## src/rtl/console_tx_packetizer.sv

```systemverilog
// Console-to-AXI-Stream packetizer: pulls chars from a console output FIFO one read at a time
// and emits them as packets closed by newline, maximum length, idle timeout or enable drop.
module console_tx_packetizer #(
  parameter int MAX_PKT_LEN  = 256,
  parameter int IDLE_TIMEOUT = 1000,
  parameter int NL_FLUSH     = 1,
  parameter int READ_LAT     = 2
) (
  input  logic        clk,
  input  logic        rst_n,
  input  logic        enable,
  input  logic        output_available,
  input  logic [7:0]  output_data_reg,
  output logic        output_read_en,
  output logic [7:0]  m_axis_tdata,
  output logic        m_axis_tvalid,
  output logic        m_axis_tlast,
  input  logic        m_axis_tready,
  output logic [15:0] pkt_count,
  output logic        busy
);

  localparam logic [16:0] MAX_LEN  = 17'(MAX_PKT_LEN);
  localparam logic [15:0] TMO_LAST = 16'(IDLE_TIMEOUT - 1);
  localparam logic [15:0] RD_LAT   = 16'(READ_LAT);

  typedef enum logic [2:0] {
    S_IDLE,
    S_WAIT,
    S_SEND_HOLD,
    S_SEND_NEW,
    S_HOLD,
    S_FLUSH
  } state_t;

  state_t      state;
  state_t      state_nxt;

  logic [15:0] k;
  logic [15:0] hold_timer;
  logic [15:0] wait_cnt;
  logic        hold_vld;
  logic [7:0]  hold_data;
  logic [7:0]  pend_data;

  logic        rd_en;
  logic        capture;
  logic        beat_done;
  logic        beat_load;
  logic [7:0]  beat_data;
  logic        beat_last;
  logic        hold_load;
  logic [7:0]  hold_load_data;
  logic        hold_clr;
  logic        pend_load;
  logic        timer_clr;

  // k_eff is the beat index the char would occupy in the current packet
  function automatic logic is_term(input logic [7:0] c, input logic [15:0] k_eff);
    logic [16:0] next_len;
    next_len = {1'b0, k_eff} + 17'd1;
    return (next_len == MAX_LEN) || ((NL_FLUSH != 0) && (c == 8'h0A));
  endfunction

  assign capture        = (state == S_WAIT) && (wait_cnt == RD_LAT);
  assign beat_done      = m_axis_tvalid && m_axis_tready;
  assign output_read_en = rd_en;
  assign busy           = (state != S_IDLE) || hold_vld;

  always_ff @(posedge clk) begin
    if (!rst_n) begin
      state <= S_IDLE;
    end else begin
      state <= state_nxt;
    end
  end

  always_comb begin
    state_nxt      = state;
    rd_en          = 1'b0;
    beat_load      = 1'b0;
    beat_data      = 8'h00;
    beat_last      = 1'b0;
    hold_load      = 1'b0;
    hold_load_data = 8'h00;
    hold_clr       = 1'b0;
    pend_load      = 1'b0;
    timer_clr      = 1'b0;
    case (state)
      S_IDLE: begin
        if (output_available && enable) begin
          rd_en     = 1'b1;
          state_nxt = S_WAIT;
        end
      end
      S_WAIT: begin
        if (capture) begin
          if (hold_vld) begin
            // held char goes out first; the new char waits in pend_data
            state_nxt = S_SEND_HOLD;
            beat_load = 1'b1;
            beat_data = hold_data;
            pend_load = 1'b1;
          end else if (is_term(output_data_reg, k)) begin
            state_nxt = S_SEND_NEW;
            beat_load = 1'b1;
            beat_data = output_data_reg;
            beat_last = 1'b1;
          end else begin
            state_nxt      = S_HOLD;
            hold_load      = 1'b1;
            hold_load_data = output_data_reg;
            timer_clr      = 1'b1;
          end
        end
      end
      S_SEND_HOLD: begin
        if (beat_done) begin
          if (is_term(pend_data, k + 16'd1)) begin
            state_nxt = S_SEND_NEW;
            beat_load = 1'b1;
            beat_data = pend_data;
            beat_last = 1'b1;
            hold_clr  = 1'b1;
          end else begin
            state_nxt      = S_HOLD;
            hold_load      = 1'b1;
            hold_load_data = pend_data;
            timer_clr      = 1'b1;
          end
        end
      end
      S_SEND_NEW: begin
        if (beat_done) begin
          state_nxt = S_IDLE;
        end
      end
      S_HOLD: begin
        // a new char wins over the timeout in the same cycle
        if (output_available && enable) begin
          rd_en     = 1'b1;
          state_nxt = S_WAIT;
        end else if (!enable || (hold_timer == TMO_LAST)) begin
          state_nxt = S_FLUSH;
          beat_load = 1'b1;
          beat_data = hold_data;
          beat_last = 1'b1;
        end
      end
      S_FLUSH: begin
        if (beat_done) begin
          hold_clr  = 1'b1;
          state_nxt = S_IDLE;
        end
      end
      default: begin
        state_nxt = S_IDLE;
      end
    endcase
  end

  always_ff @(posedge clk) begin
    if (!rst_n) begin
      wait_cnt      <= '0;
      hold_timer    <= '0;
      hold_vld      <= 1'b0;
      m_axis_tvalid <= 1'b0;
      m_axis_tlast  <= 1'b0;
      m_axis_tdata  <= 8'h00;
      k             <= '0;
      pkt_count     <= '0;
    end else begin
      if (rd_en) begin
        wait_cnt <= 16'd1;
      end else if (state == S_WAIT) begin
        wait_cnt <= wait_cnt + 16'd1;
      end

      if (timer_clr) begin
        hold_timer <= '0;
      end else if (state == S_HOLD) begin
        hold_timer <= hold_timer + 16'd1;
      end

      if (hold_load) begin
        hold_vld <= 1'b1;
      end else if (hold_clr) begin
        hold_vld <= 1'b0;
      end

      // a new beat may be loaded in the same cycle the previous one completes
      if (beat_load) begin
        m_axis_tvalid <= 1'b1;
        m_axis_tdata  <= beat_data;
        m_axis_tlast  <= beat_last;
      end else if (beat_done) begin
        m_axis_tvalid <= 1'b0;
        m_axis_tlast  <= 1'b0;
      end

      if (beat_done) begin
        if (m_axis_tlast) begin
          k         <= '0;
          pkt_count <= pkt_count + 16'd1;
        end else begin
          k <= k + 16'd1;
        end
      end
    end
  end

  always_ff @(posedge clk) begin
    if (hold_load) begin
      hold_data <= hold_load_data;
    end
    if (pend_load) begin
      pend_data <= output_data_reg;
    end
  end

endmodule

```

## config.mk

```make
export PLATFORM = asap7
export DESIGN_NAME = console_tx_packetizer
export DESIGN_NICKNAME = d
export VERILOG_FILES = /design/src/rtl/console_tx_packetizer.sv
export SDC_FILE = /design/constraint.sdc
export NUM_CORES = 1
export LEC_CHECK = 0
export ABC_AREA = 0
export BUFFER_PORTS_ARGS = -buffer_cell BUFx4_ASAP7_75t_R
export CAP_MARGIN = 20
export CORE_MARGIN = 0.75
export CORE_UTILIZATION = 55
export CORNER = BC
export CTS_BUF_LIST = BUFx8_ASAP7_75t_R
export CTS_CLUSTER_SIZE = 28
export DETAILED_ROUTE_END_ITERATION = 10
export GPL_TIMING_DRIVEN = 1
export PLACE_DENSITY = 0.76
export SYNTH_ARGS = -nofsm -noshare
export SYNTH_HDL_FRONTEND = slang
export SYNTH_SLANG_ARGS = --single-unit
```

## constraint.sdc

```tcl
# times in ps, capacitances in fF
create_clock -name clk -period 360 [get_ports clk]
set_input_delay 36 -clock clk [delete_from_list [all_inputs] [get_ports clk]]
set_output_delay 36 -clock clk [all_outputs]
set_load 2 [all_outputs]
```

Yosys cells after proc, flatten, opt, wreduce, memory -nomap -nowiden
Cells that the tools add are included.
W data, S select, Z words.
{ "classes": {"magnitude_cmp": 0, "n_reduce_logical": 19, "mul": 0, "add_sub_neg": 6, "shift": 0, "eq_ne": 16, "muxes": 56, "div": 0, "bitwise_logic": 1} }
{ "ops": {"columns": ["op", "n"], "rows": [
  ["$mux W8", 12],
  ["$add A16 B1 Y16 const B", 4],
  ["$add A16 B1 Y17 const B", 2],
  ["$eq A17 B9 Y1 const B", 2],
  ["$mux W1", 27],
  ["$mux W3", 9],
  ["$pmux W8 S3", 1],
  ["$eq A16 B10 Y1 const B", 1],
  ["$eq A16 B2 Y1 const B", 1],
  ["$eq A8 B4 Y1 const B", 2],
  ["$mux W16", 1],
  ["$pmux W8 S2", 1],
  ["$pmux W3 S5", 1],
  ["$reduce_or A2 Y1", 4],
  ["$eq A3 B2 Y1 const B", 2],
  ["$eq A3 B3 Y1 const B", 2],
  ["$ne A2 B2 Y1 const B", 3],
  ["$pmux W1 S3", 2],
  ["$reduce_bool A2 Y1", 3],
  ["$reduce_and A5 Y1", 1],
  ["$logic_or A1 B1 Y1", 4],
  ["$pmux W1 S2", 2],
  ["$eq A3 B1 Y1 const B", 1],
  ["$logic_and A1 B1 Y1", 3],
  ["7 further kinds", 7]
]} }
{ "word_totals": {"memories": 0, "latch_bits": 0, "in_bits": 13, "mem_bits_ro": 0, "out_inout_bits": 28, "wordCells": 110, "ramBits": 0, "reg_bits": 94} }

Logic depth before layout (Yosys ltp)
Gate-level depths: netlist of the first run.
{ "depth": {"ltp_word": 9, "depth_mapped": 10, "ltp_nobuf": 7} }

Worst setup path before layout of the first run
Ideal clock, no wire load.
{ "synth_path": {"path_kind": "flip-flop to flip-flop", "from": "register k[1]", "to": "register hold_timer[14]", "arrival_time_ps": 292.6, "n_path_buf": 3, "path_slack_ps": 52.1, "stages_incl_launch_ff": 11, "required_ps": 344.6, "period_less_slack_ps": 307.9, "setup_time_ps": 15.4, "path_cell_list": "DFFHQNx1 -> BUFx6f -> OR5x1 -> BUFx3 -> OR4x1 -> OR3x1 -> AOI211x1 -> AOI211x1 -> NOR2x2 -> BUFx6f -> AND4x2"} }
{ "synth_between": {"elab_chain_len": 8, "elab_cells_between_ends": 14, "classes_between": "add/sub (3); eq/ne (2); mux (6); reduce/logical (3)"} }
{ "synth_rtl": {"columns": ["item", "line_no", "text"], "rows": [
  ["start, declared", "39", "logic [15:0] k;"],
  ["start signal, assigned", "206", "k <= k + 16'd1;"],
  ["$add A16 B1 Y16 or $add A16 B1 Y17 (tied branches)", "119, 61", null],
  ["$add A16 B1 Y17 or $eq A17 B9 Y1 (tied branches)", "61, 62", null],
  ["$eq A17 B9 Y1 or $logic_or A1 B1 Y1 (tied branches)", "62", "return (next_len == MAX_LEN) || ((NL_FLUSH != 0) && (c == 8'h0A));"],
  ["$logic_or A1 B1 Y1 or $mux W1 (tied branches)", "62, 104", null],
  ["$mux W1, on equally long branches", "119, 98", null],
  ["$mux W1, on equally long branches", "118, 97", null],
  ["$pmux W1 S2 (*)", "89", "case (state)"],
  ["$reduce_or A2 Y1 (no source line) (*)", null, null],
  ["end signal, assigned", "182", "hold_timer <= hold_timer + 16'd1;"],
  ["end, declared", "40", "logic [15:0] hold_timer;"]
]} }
Every way passes the cells marked *; elsewhere a longest branch is shown, timed or not.
A chain may end at the register's enable or synchronous reset.

Worst setup path after layout of the first run
{ "layout_path": {"from": "register k[0]", "to": "register hold_timer[11]"} }
Same word-level chain as after synthesis.

==> results of run 1 <==
[metal layers]
layer | wire length, µm | vias up
M7 | 0 | -
M6 | 0 | 0
M5 | 39 | 0
M4 | 94 | 46
M3 | 621 | 259
M2 | 494 | 2733
M1 | - | 2008
[kinds of logic after synthesis]
logic type | Yosys count | share of synthesized area
AND/OR/NAND/NOR | 231 | 0.299
XOR/XNOR | 17 | 0.0374
buffers and inverters | 84 | 0.0641
AO/OA/AOI/OAI | 122 | 0.224
flip-flops | 94 | 0.376
[power groups by stage]
stage	combinational, W	sequential (W)	clock (W)
5_1_grt	0.000214	0.000488	0.000296
4_1_cts	0.000204	0.000486	0.000283
6_report	0.000204	0.000486	0.000280
3_3_place_gp	0.000201	0.000498	0
3_5_place_dp	0.000203	0.000499	0
2_1_floorplan	0.000178	0.000489	0
[how the worst min path moves through the flow]
stage / start / to / slack, ps / cells after the start
6_report: output_data_reg[6] / pend_data[6]$_DFFE_PP_ / 16 / 2
3_5_place_dp: hold_data[3]$_SDFFCE_PN0P_ / hold_data[3]$_SDFFCE_PN0P_ / 45 / 2
2_1_floorplan: output_data_reg[1] / pend_data[1]$_DFFE_PP_ / 42 / 1
5_1_grt: output_data_reg[5] / pend_data[5]$_DFFE_PP_ / 14 / 2
3_3_place_gp: hold_data[1]$_SDFFCE_PN0P_ / hold_data[1]$_SDFFCE_PN0P_ / 45 / 2
4_1_cts: output_data_reg[6] / pend_data[6]$_DFFE_PP_ / 15 / 2
[registers in the layout, summed over array words and instances, names as in the netlist]
| name | count |
|---|---|
| hold_data | 8 |
| hold_timer | 16 |
| hold_vld | 1 |
| k | 16 |
| m_axis_tdata | 8 |
| m_axis_tlast | 1 |
| m_axis_tvalid | 1 |
| pend_data | 8 |
| pkt_count | 16 |
| state | 3 |
| wait_cnt | 16 |
[layout by cell type, fill, tap and decap left out, types with 3 or more instances in the layout]
cell,count
OR5x1,9
AOI211x1,3
AOI21x1,9
OAI22x1,6
BUFx3,3
AND4x2,10
AND3x1,48
XOR2x2,13
AND4x1,20
AO32x1,5
NOR2x1,19
AO221x1,5
XNOR2x2,4
OAI21x1,18
NOR3x1,3
OR3x1,28
AND5x1,4
INVx2,3
OA211x2,3
OR2x2,17
BUFx4,40
BUFx8,11
OR4x1,12
DFFHQNx1,94
NAND2x1,40
OA21x2,27
INVx1,59
AO21x1,18
AND2x2,16
OA31x2,18
[cell type report]
| cell class | count | area share |
|---|---|---|
| clock buffers | 11 | 0.0241 |
| clock inverters | 5 | 0.00365 |
| inverters | 58 | 0.0318 |
| multi-input cells | 370 | 0.512 |
| flip-flops and latches | 94 | 0.343 |
| well taps | 84 | 0.0307 |
| repair buffers | 43 | 0.0544 |
[per-stage QoR]
stage / area [µm²] / instances
floorplan: 73.0 / 548
global placement: 77.6 / 649
detailed placement: 77.6 / 649
CTS: 79.9 / 665
global route: 79.9 / 665
finish: 79.9 / 665
[worst max-delay path: stages, from the launching register on]
cell,delay [ps]
DFFHQNx1,51
OR5x1,51
OR4x1,37
OR3x1,29
AOI211x1,34
AOI211x1,41
NOR2x2,40
AND4x2,35
==> results by group, run 1 <==
Run status
  – Status: finished, final reports clean

Yosys
  – Syn_nets: 561
  – Yosys synthesis warning count: 1
  – Post-synth top area cell: DFFHQNx1
  – Synth top area share: 0.376
  – Synthesized cell area: 73.0 µm²
  – Post-synthesis register bit count: 94
  – Top-count cell post-synth: DFFHQNx1
  – Fraction of registers with async set or reset after synthesis: 0
  – Mapped Cells: 548
  – Syn avg cell area: 0.133 µm²
  – Primary FF master, synth: DFFHQNx1
  – Post-synthesis sequential area ratio: 0.376
  – Largest cells by area after synthesis: DFFHQNx1 38%, AND3x1 5.8%, OA31x2 5.4%
  – Synth cell count leaders: 94 x DFFHQNx1, 58 x INVx1, 48 x AND3x1
  – Distinct cells, synth: 38

CTS
  – CTS Buf Count: 9
  – Post-CTS Setup Inserts: 0
  – Clock tree buffer depth: 2
  – Clock sink count: 94
  – Worst skew pair latency: 43 ps
  – CTS clk-pin slew, worst paths: 15 ps
  – CTS tree: done
  – Clock root buffer: BUFx8
  – H-tree depth reported by CTS: 3
  – Hold buffer count at cts: 0
  – # resized after CTS: 0

Run
  – Max-cap viol count: 0

Power
  – Switching share of power: 0.283
  – Comb pwr share: 0.210
  – Worst vdd ir: 3.65 mV
  – Clock Power Share: 0.289
  – Power per cell area: 12100 nW/µm²
  – Lkg Pwr: 50.2 nW
  – Flop pwr share: 0.501
  – Cell-internal power: 0.000696 W
  – Net Sw Power: 0.000274 W
  – Total power: 0.000970 W

STA
  – Fin Hold WS: 15.8 ps
  – Max-slew headroom: 0.697
  – Period utilization: 0.929
  – RSZ-0062 raised after global routing: no
  – Final min period: 334 ps
  – Fin Setup TNS: 0 ps
  – Final Hold Fails: 0
  – Final Worst Setup Slack: 25.7 ps
  – Clock skew: 3.22 ps
  – Final setup viols: 0
  – Max Freq: 2.99 GHz
  – Worst Max-Slew Pin Slew: 97.0 ps
  – Max-slew violation count: 0

Finish
  – ANT cells: 0
  – Multi-input logic area: 40.9 µm²
  – Storage cell area: 27.4 µm²
  – Layout Utilization: 0.612
  – Layout area overhead: 9.41%
  – # nets final: 589
  – Share of layout cells above drive strength 1: 0.299
  – Fillcell total: 689

Setup path
  – Worst EP required: 394 ps
  – Crit path max fanout: 24
  – Critical Path Sink: hold_timer[11]$_SDFFE_PP0P_
  – Worst Reg-to-Reg Cells: 7
  – Critical path data arrival time: 368 ps
  – Critical Path Sink Type: flip-flop
  – Setup slack, reg-to-reg: 26 ps
  – Worst Setup Start Kind: flip-flop
  – Crit Path Category: reg -> reg
  – Worst r2r src: k[0]$_SDFFE_PN0P_
  – Worst Setup SP: k[0]$_SDFFE_PN0P_
  – R2r endpoint: hold_timer[11]$_SDFFE_PP0P_

Floorplanning
  – IO Count: 41
  – Die Width: 13.0 µm
  – Row count: 42
  – Starting density of the core: 0.560
  – Die Ht: 13.0 µm
  – Core ar.: 130 µm²
  – DIE AREA: 169 µm²

Global route
  – Gr busiest metal: M2
  – GR Util M2: 0.217
  – Largest net degree at the start of global routing: 58
  – Vias in the first global route: 4737
  – GRT Util Overall: 0.0960
  – GRT Residual Overflow: 0
  – Global-route wire length before repair: 2090 µm
  – M3 GRT Util: 0.193
  – M4 Use GR: 0.0209

Placed design
  – Setup WS pre-CTS: 27.2 ps
  – Post-DP HPWL: 888 µm
  – Routability cong.: 0.536
  – PortBufs: 40

Drt
  – Residual DRC: 0
  – Final WL: 1250 µm
  – First-pass DRT Iterations: 4
  – Vias: 5046
  – Drt wl/cell: 1.88 µm
  – 1st-iter DRT viols: 153
  – Via-to-Cell Ratio: 7.59
  – Detail Route Antenna Nets: 0

Hold path
  – Hold crit path type: in -> reg
(Power assumes the default switching activity.)
==> run 2: changes to the inputs <==
==> constraint.sdc (replaced) <==
# times in ps, capacitances in fF
create_clock -name clk -period 360 [get_ports clk]
set_input_delay 72 -clock clk [delete_from_list [all_inputs] [get_ports clk]]
set_output_delay 72 -clock clk [all_outputs]
set_load 2 [all_outputs]
==> run 2 against run 1 <==
Compared with the run above: clock power is 7.9% lower; final cell count is 0.15% higher; setup slack worse by 4.2 ps; highest routed layer unchanged; register-to-register slack worse by 4 ps; via count is 0.89% higher; clock skew is 0.82 ps lower; sequential share of layout area hardly changed.
==> results by group, run 2 (synthesis gave the netlist of run 1 again) <==
Global route
  – GRT Residual Overflow: 0 (unchanged)
  – Gr busiest metal: M2 (unchanged)
  – Vias in the first global route: 4789 (was 4737)
  – GRT Util Overall: 0.0976 (was 0.0960)
  – M4 Use GR: 0.0241 (was 0.0209)
  – M3 GRT Util: 0.196 (was 0.193)
  – Global-route wire length before repair: 2140 µm (was 2090 µm)
  – Largest net degree at the start of global routing: 58 (unchanged)
  – GR Util M2: 0.226 (was 0.217)

CTS
  – Worst skew pair latency: 42 ps (was 43 ps)
  – H-tree depth reported by CTS: 3 (unchanged)
  – Hold buffer count at cts: 0 (unchanged)
  – Post-CTS Setup Inserts: 0 (unchanged)
  – Clock sink count: 94 (unchanged)
  – CTS Buf Count: 9 (unchanged)
  – Clock root buffer: BUFx8 (unchanged)
  – CTS clk-pin slew, worst paths: 14 ps (was 15 ps)
  – # resized after CTS: 0 (unchanged)
  – Clock tree buffer depth: 2 (unchanged)
  – CTS tree: done (unchanged)

Drt
  – Residual DRC: 0 (unchanged)
  – Via-to-Cell Ratio: 7.64 (was 7.59)
  – Vias: 5091 (was 5046)
  – Wl on M2: 529 µm (was 494 µm)
  – Final WL: 1290 µm (was 1250 µm)
  – M4 WL: 85 µm (was 94 µm)
  – Drt wl/cell: 1.93 µm (was 1.88 µm)
  – First-pass DRT Iterations: 4 (unchanged)
  – 1st-iter DRT viols: 97 (was 153)
  – M3 WL post-DR: 635 µm (was 621 µm)
  – Detail Route Antenna Nets: 0 (unchanged)

Setup path
  – Worst-path cell chain: OR5x1 -> OR4x1 -> OR3x1 -> AOI211x1 -> AOI211x1 -> NOR2x2 -> AND4x2 (unchanged)
  – Crit Path Category: reg -> reg (unchanged)
  – Critical Path Sink Type: flip-flop (unchanged)
  – Critical path data arrival time: 372 ps (was 368 ps)
  – WP buf/inv: 0 (unchanged)
  – Worst EP required: 393 ps (was 394 ps)
  – CP top delay family: simple AND/OR/NAND/NOR gates (unchanged)
  – Crit path max fanout: 24 (unchanged)
  – Worst Setup Start Kind: flip-flop (unchanged)
  – Slowest stage delay, CP: 52 ps (was 51 ps)
  – Slowest cell on the critical path: OR5x1 (was DFFHQNx1)
  – CP most frequent cell: AOI211x1 (unchanged)

Power
  – Comb pwr share: 0.216 (was 0.210)
  – Flop pwr share: 0.512 (was 0.501)
  – Worst vdd ir: 3.71 mV (was 3.65 mV)
  – Switching share of power: 0.290 (was 0.283)
  – Lkg Pwr: 50.2 nW (about the same)
  – Power per cell area: 11900 nW/µm² (was 12100 nW/µm²)
  – Cell-internal power: 0.000673 W (was 0.000696 W)
  – Net Sw Power: 0.000275 W (was 0.000274 W)
  – Clock Power Share: 0.272 (was 0.289)

Placed design
  – Routability cong.: 0.557 (was 0.536)
  – Setup WS pre-CTS: 26.8 ps (was 27.2 ps)
  – Dpl cells: 651 (was 649)
  – PortBufs: 40 (unchanged)
  – Post-DP HPWL: 904 µm (was 888 µm)
  – Area post-placement: 77.8 µm² (was 77.6 µm²)

STA
  – Final Worst Setup Slack: 21.4 ps (was 25.7 ps)
  – Max-slew violation count: 0 (unchanged)
  – Final Hold Fails: 0 (unchanged)
  – Max-slew headroom: 0.688 (was 0.697)
  – Fin Setup TNS: 0 ps (unchanged)
  – RSZ-0062 raised after global routing: no (unchanged)
  – Final min period: 339 ps (was 334 ps)
  – Period utilization: 0.940 (was 0.929)
  – Worst Max-Slew Pin Slew: 99.8 ps (was 97.0 ps)
  – Clock skew: 2.40 ps (was 3.22 ps)
  – Final setup viols: 0 (unchanged)
  – Max Freq: 2.95 GHz (was 2.99 GHz)

Run status
  – Status: finished, final reports clean (unchanged)

Finish
  – Share of layout cells above drive strength 1: 0.299 (about the same)
  – Most frequent cells in the layout: 94 x DFFHQNx1, 60 x INVx1, 48 x AND3x1 (was 94 x DFFHQNx1, 59 x INVx1, 48 x AND3x1)
  – Non-Filler Instances: 666 (was 665)
  – Layout area overhead: 9.29% (was 9.41%)
  – Final instance area: 79.8 µm² (was 79.9 µm²)
  – Most common cell after layout, fill and taps aside: DFFHQNx1 (unchanged)
  – ANT cells: 0 (unchanged)
  – Fillcell total: 706 (was 689)
  – # nets final: 591 (was 589)
  – Layout Utilization: 0.612 (about the same)

Floorplanning
  – IO Count: 41 (unchanged)
  – Die Ht: 13.0 µm (unchanged)
  – Die Width: 13.0 µm (unchanged)
  – DIE AREA: 169 µm² (unchanged)
  – Core ar.: 130 µm² (unchanged)
  – Row count: 42 (unchanged)
  – Starting density of the core: 0.560 (unchanged)

Run
  – Max-cap viol count: 0 (unchanged)

Hold path
  – Hold crit path type: reg -> reg (was in -> reg)
[run 2: cell types whose count changed in the layout (fill, tap and decap cells not counted)]
cell / change
BUFx3: +2
INVx3: +1
INVx1: +1
INVx2: -2
BUFx8: -2
INVx4: +1
[run 2: stage by stage]
step,hold slack [ps],power (W)
after floorplan,43.2,0.000667
after global placement,44.6,0.000699
after detailed placement,44.3,0.000702
after CTS,44.9,0.000949
after global routing,46.9,0.000974
final,44.9,0.000948
[run 2: cell type report]
| cell class | instances | area, µm² | share of cell area |
|---|---|---|---|
| clock buffer | 9 | 1.57 | 0.0197 |
| clock inverter | 6 | 0.379 | 0.00475 |
| inverter | 58 | 2.54 | 0.0318 |
| multi-input combinational | 370 | 40.9 | 0.513 |
| sequential | 94 | 27.4 | 0.344 |
| tap | 84 | 2.45 | 0.0307 |
| timing repair buffer | 45 | 4.52 | 0.0567 |
[run 2: path summary, 6_finish.rpt]
kind	start	to	slack, ps	cells past startpoint
worst min register to register	hold_data[1]$_SDFFCE_PN0P_	hold_data[1]$_SDFFCE_PN0P_	45	2
worst max register to register	k[2]$_SDFFE_PN0P_	hold_timer[1]$_SDFFE_PP0P_	21	7
worst max-delay path	k[2]$_SDFFE_PN0P_	hold_timer[1]$_SDFFE_PP0P_	21	7
worst min-delay path	hold_data[1]$_SDFFCE_PN0P_	hold_data[1]$_SDFFCE_PN0P_	45	2
[run 2: metal layers]
layer,up-vias,share of wire
M1,2011,-
M2,2783,0.41
M3,256,0.49
M4,41,0.066
M5,0,0.028
M6,0,0
M7,-,0
[run 2: power groups by stage]
stage	sequential, W	clock, W	combinational (W)
4_1_cts	0.000485	0.000260	0.000204
5_1_grt	0.000487	0.000273	0.000213
3_3_place_gp	0.000498	0	0.000201
6_report	0.000485	0.000258	0.000204
2_1_floorplan	0.000489	0	0.000178
3_5_place_dp	0.000498	0	0.000203
[run 2: worst min-delay path, delay by kind of cell, from the launching register on]
| kind | cells | cell delay (ps) |
|---|---|---|
| compound gates | 1 | 15 |
| buf+inv | 1 | 7 |
| flops | 1 | 35 |
==> run 3: changes to the inputs <==
==> constraint.sdc (replaced) <==
# times in ps, capacitances in fF
create_clock -name clk -period 430 [get_ports clk]
set_input_delay 86 -clock clk [delete_from_list [all_inputs] [get_ports clk]]
set_output_delay 86 -clock clk [all_outputs]
set_load 5 [all_outputs]
==> run 3 against run 2 <==
Compared with the run above: register-to-register slack better by 68 ps; design area decreased by 0.26%; flip-flop and latch count unchanged; power decreased by 14%; combinational power decreased by 16%; non-clock buffer count shrank 5; die area did not move; critical path depth stayed put; via count is 1.7% lower; sequential share of layout area rose by 0.088 points; critical path type unchanged; largest power group unchanged; highest routed layer is now M6.
==> results by group, run 3 (synthesis gave the netlist of run 1 again) <==
Finish
  – # nets final: 586 (was 591)
  – Storage cell area: 27.4 µm² (unchanged)
  – Multi-input logic area: 40.9 µm² (unchanged)
  – Most common cell after layout, fill and taps aside: DFFHQNx1 (unchanged)
  – Most frequent cells in the layout: 94 x DFFHQNx1, 58 x INVx1, 48 x AND3x1 (was 94 x DFFHQNx1, 60 x INVx1, 48 x AND3x1)
  – Layout area overhead: 9.01% (was 9.29%)
  – Fillcell total: 678 (was 706)
  – ANT cells: 0 (unchanged)
  – Share of layout cells above drive strength 1: 0.296 (was 0.299)
  – Final instance area: 79.6 µm² (was 79.8 µm²)

Floorplanning
  – DIE AREA: 169 µm² (unchanged)
  – IO Count: 41 (unchanged)
  – Core ar.: 130 µm² (unchanged)
  – Starting density of the core: 0.560 (unchanged)
  – Row count: 42 (unchanged)
  – Die Ht: 13.0 µm (unchanged)
  – Die Width: 13.0 µm (unchanged)

Placed design
  – PortBufs: 40 (unchanged)
  – Routability cong.: 0.541 (was 0.557)
  – Area post-placement: 77.4 µm² (was 77.8 µm²)
  – Post-DP HPWL: 904 µm (about the same)
  – Setup WS pre-CTS: 83.8 ps (was 26.8 ps)

CTS
  – # resized after CTS: 0 (unchanged)
  – Clock tree buffer depth: 2 (unchanged)
  – Post-CTS Setup Inserts: 0 (unchanged)
  – Clock sink count: 94 (unchanged)
  – H-tree depth reported by CTS: 3 (unchanged)
  – CTS tree: done (unchanged)
  – CTS clk-pin slew, worst paths: 14 ps (about the same)
  – Worst skew pair latency: 42 ps (about the same)
  – Hold buffer count at cts: 0 (unchanged)
  – Clock root buffer: BUFx8 (unchanged)
  – CTS Buf Count: 9 (unchanged)

Drt
  – Via-to-Cell Ratio: 7.57 (was 7.64)
  – Drt wl/cell: 1.92 µm (was 1.93 µm)
  – Final WL: 1270 µm (was 1290 µm)
  – Residual DRC: 0 (unchanged)
  – 1st-iter DRT viols: 111 (was 97)
  – Vias: 5003 (was 5091)
  – First-pass DRT Iterations: 4 (unchanged)
  – Detail Route Antenna Nets: 0 (unchanged)

Setup path
  – Worst Setup Start Kind: flip-flop (unchanged)
  – Slowest stage delay, CP: 55 ps (was 52 ps)
  – Slowest cell on the critical path: DFFHQNx1 (was OR5x1)
  – Worst EP required: 463 ps (was 393 ps)
  – CP most frequent cell: AOI211x1 (unchanged)
  – Worst-path cell chain: OR5x1 -> OR4x1 -> OR3x1 -> AOI211x1 -> AOI211x1 -> NOR2x2 -> AND4x2 (unchanged)
  – Crit path max fanout: 24 (unchanged)
  – Critical Path Sink Type: flip-flop (unchanged)
  – Crit Path Category: reg -> reg (unchanged)
  – Critical path data arrival time: 374 ps (was 372 ps)

STA
  – Fin Setup TNS: 0 ps (unchanged)
  – Clock skew: 2.91 ps (was 2.40 ps)
  – Max-slew violation count: 0 (unchanged)
  – Max Freq: 2.94 GHz (was 2.95 GHz)
  – RSZ-0062 raised after global routing: no (unchanged)
  – Period utilization: 0.792 (was 0.940)
  – Final setup viols: 0 (unchanged)
  – Worst Max-Slew Pin Slew: 98.3 ps (was 99.8 ps)
  – Final Hold Fails: 0 (unchanged)
  – Fin Hold WS: 45.2 ps (was 44.9 ps)
  – Final min period: 341 ps (was 339 ps)
  – Final Worst Setup Slack: 89.5 ps (was 21.4 ps)
  – Max-slew headroom: 0.693 (was 0.688)

Hold path
  – Hold crit path type: reg -> reg (unchanged)

Global route
  – Vias in the first global route: 4674 (was 4789)
  – GRT Util Overall: 0.0956 (was 0.0976)
  – GRT Residual Overflow: 0 (unchanged)
  – Global-route wire length before repair: 2080 µm (was 2140 µm)
  – Largest net degree at the start of global routing: 58 (unchanged)

Run status
  – Status: finished, final reports clean (unchanged)

Power
  – Lkg Pwr: 49.8 nW (was 50.2 nW)
  – Worst vdd ir: 2.99 mV (was 3.71 mV)
  – Total power: 0.000817 W (was 0.000948 W)
  – Power per cell area: 10300 nW/µm² (was 11900 nW/µm²)

Run
  – Max-cap viol count: 0 (unchanged)
## run 3: final timing paths
kind	start	to	slack (ps)	cells after the start
hold / removal	hold_data[3]$_SDFFCE_PN0P_	hold_data[3]$_SDFFCE_PN0P_	45	2
setup / recovery	k[1]$_SDFFE_PN0P_	hold_timer[0]$_SDFFE_PP0P_	89	7
hold reg to reg	hold_data[3]$_SDFFCE_PN0P_	hold_data[3]$_SDFFCE_PN0P_	45	2
setup reg to reg	k[1]$_SDFFE_PN0P_	hold_timer[0]$_SDFFE_PP0P_	89	7
## run 3: worst max-delay path, delay by kind of cell, from the launching register on
| kind | cells | cell delay [ps] |
|---|---|---|
| flip-flops | 1 | 55 |
| AO/OA/AOI/OAI | 2 | 74 |
| AND/OR/NAND/NOR | 5 | 193 |
## run 3: metal layers
| metal | share of wire | up-vias | wire length, µm | global-route usage |
|---|---|---|---|---|
| M7 | 0 | - | 0 | 0 |
| M6 | 0.0016 | 0 | 2 | 0 |
| M5 | 0.035 | 2 | 44 | 0.0365 |
| M4 | 0.073 | 45 | 93 | 0.0200 |
| M3 | 0.49 | 257 | 625 | 0.194 |
| M2 | 0.40 | 2698 | 506 | 0.215 |
| M1 | - | 2001 | - | - |
## run 3: power breakdown
part	switching, W	internal (W)	total, W
sequential	0.0000315	0.000380	0.000412
combinational	0.0000901	0.0000812	0.000171
clock	0.000115	0.000119	0.000234
total	0.000236	0.000581	0.000817
## run 3: area by class of cell
| cell class | instances | share of cell area |
|---|---|---|
| inverter | 58 | 0.0319 |
| clock buffer | 11 | 0.0242 |
| sequential | 94 | 0.345 |
| tap | 84 | 0.0308 |
| multi-input combinational | 370 | 0.514 |
| timing repair buffer | 40 | 0.0513 |
| clock inverter | 4 | 0.00330 |
## run 3: per-stage QoR
step | util | cells
floorplan | - | 548
global placement | 0.593 | 646
detailed placement | 0.593 | 646
CTS | 0.610 | 661
global route | 0.610 | 661
finish | 0.610 | 661
